===== config.mk =====
export PLATFORM = ihp-sg13g2
export DESIGN_NAME = bcd_updown_chain
export DESIGN_NICKNAME = d
export VERILOG_FILES = /design/src/rtl/bcd_updown_chain_pkg.sv /design/src/rtl/bcd_updown_chain_digit.sv /design/src/rtl/bcd_updown_chain.sv
export SDC_FILE = /design/constraint.sdc
export NUM_CORES = 1
export LEC_CHECK = 0
export CORE_MARGIN = 20
export CORE_UTILIZATION = 65
export DETAILED_ROUTE_END_ITERATION = 7
export DONT_BUFFER_PORTS = 1
export PLACE_DENSITY = 0.85
export RECOVER_POWER = 50
export SKIP_LAST_GASP = 1
export SLEW_MARGIN = 20
export SYNTH_ARGS = -nofsm -noshare
export SYNTH_HDL_FRONTEND = slang
export SYNTH_HIERARCHICAL = 1
export SYNTH_SLANG_ARGS = --single-unit

===== constraint.sdc =====
create_clock -name clk -period 2.36 [get_ports clk]
set_clock_uncertainty 0.05 [all_clocks]
set_input_delay 0 -clock clk [delete_from_list [all_inputs] [get_ports clk]]
set_output_delay 0 -clock clk [all_outputs]
set_load 0.005 [all_outputs]

===== src/rtl/bcd_updown_chain_pkg.sv =====
// Shared constants and types for the multi-digit BCD up/down counter.
package bcd_updown_chain_pkg;

    localparam int BCD_BIT_WIDTH = 4;

    typedef logic [BCD_BIT_WIDTH-1:0] bcd_t;

    localparam bcd_t BCD_ZERO  = 4'd0;
    localparam bcd_t BCD_NINE  = 4'd9;
    localparam bcd_t INCREMENT = 4'd1;
    localparam bcd_t DECREMENT = 4'd1;

    localparam logic ENABLED   = 1'b1;
    localparam logic DISABLED  = 1'b0;
    localparam logic DIR_UP    = 1'b1;
    localparam logic DIR_DOWN  = 1'b0;

endpackage


===== src/rtl/bcd_updown_chain_digit.sv =====
// One BCD digit with its own upper limit. It steps when told to and reports
// whether it currently sits on the boundary for the selected direction, so the
// parent can decide whether the next digit steps too.
module bcd_updown_digit
    import bcd_updown_chain_pkg::*;
(
    input  logic       clk,
    input  logic       rst_n,
    input  logic       step,
    input  logic       dir,
    input  logic       load,
    input  bcd_t       def,
    input  bcd_t       limit,
    output bcd_t       value,
    output logic       at_boundary
);

    bcd_t next_value;

    // Next value for a single step; >= on the up side lets an out-of-range
    // digit fall back to zero, while the down side just decrements it.
    always_comb begin
        next_value  = value;
        at_boundary = 1'b0;
        if (dir == DIR_UP) begin
            at_boundary = (value >= limit);
            next_value  = (value >= limit) ? BCD_ZERO : value + INCREMENT;
        end else begin
            at_boundary = (value == BCD_ZERO);
            next_value  = (value == BCD_ZERO) ? limit : value - DECREMENT;
        end
    end

    // Digit register: reset and load both take the default value.
    always_ff @(posedge clk) begin
        if (!rst_n) begin
            value <= def;
        end else if (load) begin
            value <= def;
        end else if (step) begin
            value <= next_value;
        end
    end

endmodule


===== src/rtl/bcd_updown_chain.sv =====
// Multi-digit BCD up/down counter with per-digit limits, wrap or saturate at
// the range ends, carry/borrow out and a registered terminal-count pulse.
module bcd_updown_chain
    import bcd_updown_chain_pkg::*;
#(
    parameter int DIGITS = 4,
    parameter int WRAP   = 1
) (
    input  logic                              clk,
    input  logic                              rst_n,
    input  logic                              en,
    input  logic                              dir,
    input  logic                              load_default,
    input  logic [DIGITS*BCD_BIT_WIDTH-1:0]   def_value,
    input  logic [DIGITS*BCD_BIT_WIDTH-1:0]   limit_value,
    output logic [DIGITS*BCD_BIT_WIDTH-1:0]   value,
    output logic                              carry,
    output logic                              borrow,
    output logic                              tc,
    output logic                              overflowed
);

    logic [DIGITS-1:0] at_boundary;
    logic [DIGITS-1:0] chain_ok;
    logic              all_boundary;
    logic              acc;
    logic              hold;

    // Prefix AND of the digit boundaries: digit i may step only when every
    // lower digit is at its boundary; the full product is the range end.
    always_comb begin
        acc      = 1'b1;
        chain_ok = '0;
        for (int i = 0; i < DIGITS; i++) begin
            chain_ok[i] = acc;
            acc         = acc & at_boundary[i];
        end
        all_boundary = acc;
    end

    assign carry  = en & (dir == DIR_UP)   & all_boundary;
    assign borrow = en & (dir == DIR_DOWN) & all_boundary;

    // In saturate mode a step that would wrap the whole counter is dropped.
    assign hold = (WRAP == 0) & (carry | borrow);

    genvar g;
    generate
        for (g = 0; g < DIGITS; g++) begin : g_digit
            bcd_updown_digit u_digit (
                .clk         (clk),
                .rst_n       (rst_n),
                .step        (en & chain_ok[g] & ~hold),
                .dir         (dir),
                .load        (load_default),
                .def         (def_value[g*BCD_BIT_WIDTH +: BCD_BIT_WIDTH]),
                .limit       (limit_value[g*BCD_BIT_WIDTH +: BCD_BIT_WIDTH]),
                .value       (value[g*BCD_BIT_WIDTH +: BCD_BIT_WIDTH]),
                .at_boundary (at_boundary[g])
            );
        end
    endgenerate

    // Terminal count pulse, one cycle after a carry/borrow step; a load
    // in the same cycle suppresses it.
    always_ff @(posedge clk) begin
        if (!rst_n) begin
            tc <= 1'b0;
        end else begin
            tc <= (carry | borrow) & ~load_default;
        end
    end

    // Sticky overflow flag; a load clears it even if a carry happens too.
    always_ff @(posedge clk) begin
        if (!rst_n) begin
            overflowed <= 1'b0;
        end else if (load_default) begin
            overflowed <= 1'b0;
        end else if (carry | borrow) begin
            overflowed <= 1'b1;
        end
    end

endmodule


==> flow_metrics.tcl, run 1 <==
set metrics [dict create \
    clk_pin_slew_ns 0.04 \
    p_sw_frac 0.262 \
    cts_tree "built" \
    rows 18 \
    grt_max_degree 32 \
    syn_area_per_cell_sq_um 11.7 \
    die_x_um 114 \
    yosys_warnings 7 \
    clk_path_buf_depth 2 \
    dp_hpwl_um 6200 \
    seq_area_frac_synth 0.249 \
    clock_latency_ns 0.19 \
    ys_ff_latch 18 \
    antenna_left 0 \
    startpoint_type "register" \
    worstPathCellList "buf_1 > nand3b_1 > nand3_1 > nand3_1 > nand3_1 > nand2_1 > and2_1 > and2_1 > nand2_1 > nor4_1 > a21o_1 > dlygate4sd3_1" \
    antenna_found_initial 0 \
    drive_above_1_share 0.0397 \
    fanout_violations 0 \
    drt-wirelength-per-cell_um 25.0 \
    core_sq_um 5000 \
    gp_congestion 0.534 \
    fin_area_sq_um 4450 \
    fin_nets 415 \
    seqPwrFrac 0.520 \
    power.switching_mw 0.230 \
    status "finished clean" \
    finalHoldViolations 0 \
    grt_pass1_wl_um 14800 \
    synth_flop_cell "dfrbpq_1" \
    required_ns 2.38 \
    crit_path_max_incr_delay_ns 0.36 \
    slew_headroom 0.913 \
    fin_util 0.890 \
    clkPwrFrac 0.179 \
    cts_root_buffer "buf_4" \
    wl_metal4_um 885 \
    cts_inserted_buffers 5 \
    route.final.wire_length_um 9470 \
    syn_inst 303 \
    fillers 174 \
    cpMostUsedCell "nand3_1" \
    groute.usage.overall 0.102 \
    powerDensity_nw_per_um2 197 \
    setup_viol 0 \
    cts_sinks 18 \
    grt_pass1_vias 2387 \
    tap_cells 0 \
    synthToLayoutAreaGrowth_pct 25.5 \
    path_class "register to register" \
    synth_top_area_frac 0.249 \
    die_h_um 114 \
    dp_cells 333 \
    ys_top_cells_by_area "dfrbpq_1 (25%), a21oi_1 (8.2%), nand2b_1 (8.2%)" \
    ir_worst_vdd_uv 2060 \
    n_antenna_cell 0 \
    yosysTopAreaCell "dfrbpq_1" \
    p_leak_nw 68.9 \
    cp.arrival_ns 2.27 \
    drtPass1Iterations 4 \
    rsz0062_at_grt "no" \
    die_area_sq_um 13000 \
    drt-metal2-wl_um 4640 \
    p_int_mw 0.648 \
    drc_errors 0 \
    synth_common_cells "a21oi_1 (32), nand2b_1 (32), nand3_1 (32), nor2_1 (29), inv_1 (23)" \
    via_per_inst 6.68 \
    io_pins 57 \
    fin_setup_tns_ns 0 \
    synth_cell_types 22 \
    start_util 0.709 \
    period_needed_ns 2.24 \
    fin_cells 378 \
    pwr-share-comb 0.301 \
    maxCapViolCount 0 \
    fmax_mhz 446 \
    endpoint_kind "register" \
    initialDrtViolationCount 124 \
    place_area_sq_um 3760 \
    fin_crit_sh 0.951 \
    h-tree-depth 2 \
    worstHoldPathType "input port to output port" \
    metal3_length_um 3940 \
    drv_slew 0 \
    worst_pin_slew_ns 0.218 \
    portBuffers 0 \
    crit_slowest_cell "dlygate4sd3_1" \
    syn_area_sq_um 3540 \
    grt_overflow 0 \
    cp_max_fo 8 \
    via_count 2525 \
]
==> metrics by stage <==
stage	hold WS [ns]	total power [mW]	setup WS [ns]
after global placement	0.0264	0.661	0.558
after floorplan	-0.0213	0.616	0.786
after detailed placement	0.0228	0.665	0.471
after global routing	0.0262	0.921	0.00531
final	0.00818	0.878	0.115
after CTS	0.0135	0.865	0.0901
==> worst paths after layout <==
check	cells past startpoint	startpoint	slack, ns	to
hold reg to reg	3	g_digit[3].u_digit/value[2]$_DFFE_PP_	0.40	g_digit[3].u_digit/value[2]$_DFFE_PP_
hold / removal	1	dir	0.008	borrow
setup / recovery	12	g_digit[0].u_digit/value[0]$_DFFE_PP_	0.12	g_digit[2].u_digit/value[0]$_DFFE_PP_
setup reg to reg	12	g_digit[0].u_digit/value[0]$_DFFE_PP_	0.12	g_digit[2].u_digit/value[0]$_DFFE_PP_
==> layer usage <==
| layer | global-route usage | part of all wire |
|---|---|---|
| Metal2 | 0.271 | 0.49 |
| Metal4 | 0.00795 | 0.093 |
| Metal3 | 0.146 | 0.42 |
| Metal5 | 0 | 0 |
==> power groups by stage <==
| stage | logic (mW) | clock network [mW] | registers (mW) |
|---|---|---|---|
| 5_1_grt | 0.287 | 0.174 | 0.460 |
| 6_report | 0.264 | 0.157 | 0.456 |
| 2_1_floorplan | 0.151 | 0 | 0.465 |
| 4_1_cts | 0.250 | 0.159 | 0.456 |
| 3_3_place_gp | 0.201 | 0 | 0.460 |
| 3_5_place_dp | 0.204 | 0 | 0.460 |
==> cell type report <==
cell class              instances  area, sq um  share of cell area
clock buffers                   5         72.6              0.0163
clock inverters                 2         10.9             0.00245
inverters                      23          127              0.0286
multi-input cells             257         2500               0.562
flip-flops and latches         18          882               0.198
tie cells                      18          131              0.0294
repair buffers                 55          724               0.163
==> placed cells by master (no fill, tap or decap), drive strengths merged <==
cell          n
nor4          8
nor3         18
a22oi         8
dlygate4sd3  35
and2          6
a21o          8
a21oi        32
xnor2         8
nor2b         4
nand3        32
nor2         29
nand2b       32
inv          25
nand4         5
tiehi        18
o21ai        21
or3           8
nand3b       14
mux2          4
dfrbpq       18
or2           4
nand2        16
buf          25
==> cell families (layout without fill, tap and decap cells) <==
| logic type | Yosys count | count (layout) | synth area share |
|---|---|---|---|
| compound gates | 69 | 69 | 0.189 |
| xor+xnor | 8 | 8 | 0.0328 |
| buf+inv | 23 | 85 | 0.0354 |
| flops | 18 | 18 | 0.249 |
| mux | 4 | 4 | 0.0205 |
| other cells | 5 | 18 | 0.0102 |
| simple gates | 176 | 176 | 0.463 |
==> worst max-delay path, delay by kind of cell, from the launching register on <==
kind / cells / cell delay [ns]
AOI/OAI and AO/OA: 1 / 0.15
buffers and inverters: 2 / 0.51
DFF: 1 / 0.23
and+or+nand+nor: 9 / 1.19
==> what timing repair did <==
action | CTS | global route
endpoints found under the setup margin | 0 | 2
hold buffers | 35 | 0
setup buffers | 0 | 3
endpoints found under the hold margin | 18 | 0
gates resized for setup | 0 | 1
==> state kept, by name, summed over array words and instances, names as in the netlist <==
signal and flops:
g_digit.u_digit/value 16, overflowed 1, tc 1
(Power assumes the default switching activity.)
==> run 2, diff against run 1 <==
==> constraint.sdc (replaced) <==
create_clock -name clk -period 2.36 [get_ports clk]
set_clock_uncertainty 0.05 [all_clocks]
set_input_delay 0.236 -clock clk [delete_from_list [all_inputs] [get_ports clk]]
set_output_delay 0.236 -clock clk [all_outputs]
set_load 0.005 [all_outputs]
==> flow_metrics.tcl, run 2 (same netlist as run 1, synthesis figures left out) <==
set metrics [dict create \
    worst_slack_ns 0.409 \
    metal2_usage 0.216 \
    initialDrtViolationCount 128 \
    ir_worst_vdd_uv 1900 \
    min_path_cells 2 \
    core_sq_um 5000 \
    drive_above_1_share 0.0382 \
    hold_start "def_value[7]" \
    pre_cts_ws_ns 0.471 \
    most-common-layout-cells "nand2b_1 (32), nand3_1 (32), a21oi_1 (32)" \
    largest_reg_flops 16 \
    r2r_start "g_digit[0].u_digit/value[0]$_DFFE_PP_" \
    period_needed_ns 1.95 \
    antenna_found_initial 0 \
    fmax_mhz 513 \
    startpoint_type "register" \
    path_class "register to register" \
    clk_path_buf_depth 2 \
    drtPass1Iterations 4 \
    fin_nets 377 \
    r2r_cells 11 \
    via_count 2148 \
    hold_ws_ns 0.103 \
    synthToLayoutAreaGrowth_pct 8.50 \
    start_util 0.709 \
    grt_pass1_vias 2132 \
    postCtsHoldBufs 0 \
    cts_sinks 18 \
    drc_errors 0 \
    antenna_left 0 \
    tap_cells 0 \
    die_area_sq_um 13000 \
    grt_overflow 0 \
    cts_setup_buffers 0 \
    io_pins 57 \
    drv_slew 0 \
    h-tree-depth 2 \
    crit_path_max_incr_delay_ns 0.25 \
    rsz0062_at_grt "no" \
    use_metal3 0.135 \
    gp_congestion 0.534 \
    cts_inserted_buffers 5 \
    power_mw 0.819 \
    slew_headroom 0.894 \
    finalHoldViolations 0 \
    ctsResizeCount 0 \
    required_ns 2.38 \
    clock_latency_ns 0.19 \
    fin_crit_sh 0.827 \
    rows 18 \
    crit_slowest_cell "nand4_1" \
    portBuffers 0 \
    fanout_violations 0 \
    r2r_slack_ns 0.41 \
    p_leak_nw 83.2 \
    fin_setup_tns_ns 0 \
    endpoint_kind "register" \
    dp_hpwl_um 6200 \
    top_usage_layer "Metal2" \
    drt-wirelength-per-cell_um 22.6 \
    grt_pass1_wl_um 12400 \
    cpMostUsedCell "nand3_1" \
    die_h_um 114 \
    grt_max_degree 35 \
    cts_root_buffer "buf_4" \
    grtUsagemetal4 0 \
    maxCapViolCount 0 \
    groute.usage.overall 0.0853 \
    reg2reg_to "g_digit[3].u_digit/value[0]$_DFFE_PP_" \
    die_x_um 114 \
    cts_tree "built" \
    status "finished clean" \
    worstHoldPathType "input port to register" \
    fin_cells 340 \
    setup_viol 0 \
    route.final.wire_length_um 7680 \
    cp.arrival_ns 1.98 \
    largest-register "g_digit.u_digit/value" \
    n_antenna_cell 0 \
    worstPathCellList "buf_1 > nand3b_1 > nand3_1 > nand3_1 > nand3_1 > nand2_1 > nand4_1 > inv_1 > nand2_1 > nor4_1 > a21o_1" \
    top_regs "g_digit.u_digit/value x16, overflowed x1, tc x1" \
    dp_cells 333 \
    via_per_inst 6.32 \
    whs_endpoint "g_digit[1].u_digit/value[3]$_DFFE_PP_" \
    worst_pin_slew_ns 0.266 \
    clk_pin_slew_ns 0.04 \
    cp_max_fo 8 \
    powerDensity_nw_per_um2 213 \
]
[run 2: layout make-up]
| cell class | instances | area [sq um] |
|---|---|---|
| sequential | 18 | 882 |
| clock inverter | 2 | 10.9 |
| fill | 269 | 1150 |
| tie | 18 | 131 |
| clock buffer | 5 | 72.6 |
| multi-input combinational | 257 | 2500 |
| timing repair buffer | 17 | 123 |
| inverter | 23 | 125 |
[run 2: critical path, delay by kind of cell, from the launching register on]
| family | cells | cell delay [ns] |
|---|---|---|
| AND/OR/NAND/NOR | 8 | 1.05 |
| buffers and inverters | 2 | 0.38 |
| AO/OA/AOI/OAI | 1 | 0.13 |
| flip-flops | 1 | 0.23 |
[run 2: report_power, final]
| group | internal (mW) | switching, mW |
|---|---|---|
| clock | 0.0804 | 0.0755 |
| sequential | 0.434 | 0.0215 |
| combinational | 0.0936 | 0.114 |
[run 2: through the flow]
stage / util / cell area, sq um
3_3_place_gp: 0.752 / 3760
4_1_cts: 0.769 / 3840
5_1_grt: 0.769 / 3840
3_5_place_dp: 0.752 / 3760
6_report: 0.769 / 3840
2_1_floorplan: - / 3640
[run 2: routing by layer]
layer | routed length (um) | part of all wire
Metal2 | 3880 | 0.51
Metal5 | 0 | 0
Metal3 | 3480 | 0.45
Metal4 | 320 | 0.042
[run 2: how the worst max path moves through the flow]
stage / start / end / slack [ns] / cells past startpoint
after floorplan: g_digit[1].u_digit/value[2]$_DFFE_PP_ / g_digit[3].u_digit/value[0]$_DFFE_PP_ / 0.79 / 10
after global placement: g_digit[0].u_digit/value[0]$_DFFE_PP_ / g_digit[3].u_digit/value[0]$_DFFE_PP_ / 0.56 / 11
after detailed placement: g_digit[0].u_digit/value[0]$_DFFE_PP_ / g_digit[3].u_digit/value[0]$_DFFE_PP_ / 0.47 / 11
after CTS: g_digit[0].u_digit/value[0]$_DFFE_PP_ / g_digit[3].u_digit/value[0]$_DFFE_PP_ / 0.45 / 11
after global routing: g_digit[0].u_digit/value[0]$_DFFE_PP_ / g_digit[3].u_digit/value[0]$_DFFE_PP_ / 0.20 / 11
final: g_digit[0].u_digit/value[0]$_DFFE_PP_ / g_digit[3].u_digit/value[0]$_DFFE_PP_ / 0.41 / 11
==> run 3, diff against run 2 <==
==> constraint.sdc (replaced) <==
create_clock -name clk -period 2 [get_ports clk]
set_clock_uncertainty 0.05 [all_clocks]
set_input_delay 0.2 -clock clk [delete_from_list [all_inputs] [get_ports clk]]
set_output_delay 0.2 -clock clk [all_outputs]
set_load 0.005 [all_outputs]
==> flow_metrics.tcl, run 3 (same netlist as run 1, synthesis figures left out) <==
set metrics [dict create \
    rsz0062_at_grt "no" \
    ir_worst_vdd_uv 2580 \
    clk_pin_slew_ns 0.04 \
    fin_crit_sh 0.839 \
    largest-register "g_digit.u_digit/value" \
    power_mw 0.969 \
    initialDrtViolationCount 96 \
    drive_above_1_share 0.0381 \
    status "finished clean" \
    worstHoldPathType "input port to register" \
    fin_setup_tns_ns 0 \
    route.final.wire_length_um 7660 \
    worst_pin_slew_ns 0.183 \
    rows 18 \
    antenna_found_initial 0 \
    worstPathCellList "buf_1 > or3_2 > nor3_1 > nor2_1 > nand2_1 > nand4_1 > inv_1 > nand2_1 > nor4_1 > a21o_1" \
    wl_metal4_um 410 \
    cts_root_buffer "buf_4" \
    antenna_left 0 \
    fanout_violations 0 \
    cts_setup_buffers 0 \
    period_needed_ns 1.68 \
    grt_overflow 0 \
    clk_path_buf_depth 2 \
    drv_slew 0 \
    drt-metal2-wl_um 3770 \
    metal3_length_um 3480 \
    slew_headroom 0.927 \
    endpoint_kind "register" \
    top_regs "g_digit.u_digit/value x16, overflowed x1, tc x1" \
    portBuffers 0 \
    cts_inserted_buffers 5 \
    clock_latency_ns 0.19 \
    cts_tree "built" \
    drt-wirelength-per-cell_um 22.5 \
    ctsResizeCount 0 \
    fin_cells 341 \
    required_ns 2.02 \
    powerDensity_nw_per_um2 252 \
    die_area_sq_um 13000 \
    dp_cells 334 \
    grt_max_degree 35 \
    crit_slowest_cell "dfrbpq_1" \
    die_x_um 114 \
    tap_cells 0 \
    drtPass1Iterations 4 \
    n_antenna_cell 0 \
    postCtsHoldBufs 0 \
    via_count 2224 \
    h-tree-depth 2 \
    maxCapViolCount 0 \
    cts_sinks 18 \
    finalHoldViolations 0 \
    crit_path_max_incr_delay_ns 0.21 \
    path_class "register to register" \
    grt_pass1_vias 2108 \
    setup_viol 0 \
    dp_hpwl_um 6190 \
    die_h_um 114 \
    startpoint_type "register" \
    p_leak_nw 85.3 \
    start_util 0.709 \
    core_sq_um 5000 \
    cp_max_fo 8 \
    cpMostUsedCell "nand2_1" \
    largest_reg_flops 16 \
    cp.arrival_ns 1.70 \
    drc_errors 0 \
    most-common-layout-cells "nand2b_1 (32), nand3_1 (32), a21oi_1 (32)" \
    io_pins 57 \
    via_per_inst 6.52 \
    synthToLayoutAreaGrowth_pct 8.71 \
    fin_nets 378 \
    grt_pass1_wl_um 12400 \
    fmax_mhz 596 \
    r2r_slack_ns 0.32 \
    gp_congestion 0.536 \
    groute.usage.overall 0.0850 \
]
-- run 3: changes by cell type in the layout (fill, tap and decap cells not counted) --
cell   previous run  this run
buf_1            17        18
-- run 3: routing by layer --
| metal | part of all wire | track usage |
|---|---|---|
| Metal2 | 0.49 | 0.211 |
| Metal4 | 0.054 | 0.00152 |
| Metal5 | 0 | 0 |
| Metal3 | 0.45 | 0.137 |
-- run 3: critical path, delay by kind of cell (launching register included) --
family | cells | cell delay, ns
compound gates | 1 | 0.14
buf+inv | 2 | 0.31
flops | 1 | 0.21
simple gates | 7 | 0.86
-- run 3: layout make-up --
type                       count  area (sq um)
clock inverter                 2          10.9
sequential                    18           882
timing repair buffer          18           131
fill                         253          1150
multi-input combinational    257          2500
tie                           18           131
inverter                      23           125
clock buffer                   5          72.6
-- run 3: final timing paths --
check                                         from                                     to  depth (start not counted)
max reg2reg  g_digit[1].u_digit/value[0]$_DFFE_PP_  g_digit[3].u_digit/value[0]$_DFFE_PP_                         10
max          g_digit[1].u_digit/value[0]$_DFFE_PP_  g_digit[3].u_digit/value[0]$_DFFE_PP_                         10
min                                          rst_n                          tc$_SDFF_PN0_                          2
min reg2reg                overflowed$_SDFFE_PP0P_                overflowed$_SDFFE_PP0P_                          2
-- run 3: report_power, final --
group / internal [mW] / switching (mW) / total (mW)
logic: 0.110 / 0.131 / 0.241
clock network: 0.0950 / 0.0917 / 0.187
registers: 0.512 / 0.0291 / 0.541
-- run 3: per-stage QoR --
step / hold slack, ns / utilization / cell area (sq um) / worst slack [ns]
6_report: 0.0660 / 0.771 / 3850 / 0.322
5_1_grt: 0.0578 / 0.771 / 3850 / 0.134
4_1_cts: 0.0622 / 0.771 / 3850 / 0.316
3_5_place_dp: 0.263 / 0.754 / 3770 / 0.335
3_3_place_gp: 0.262 / 0.754 / 3770 / 0.371
2_1_floorplan: 0.231 / - / 3640 / 0.426
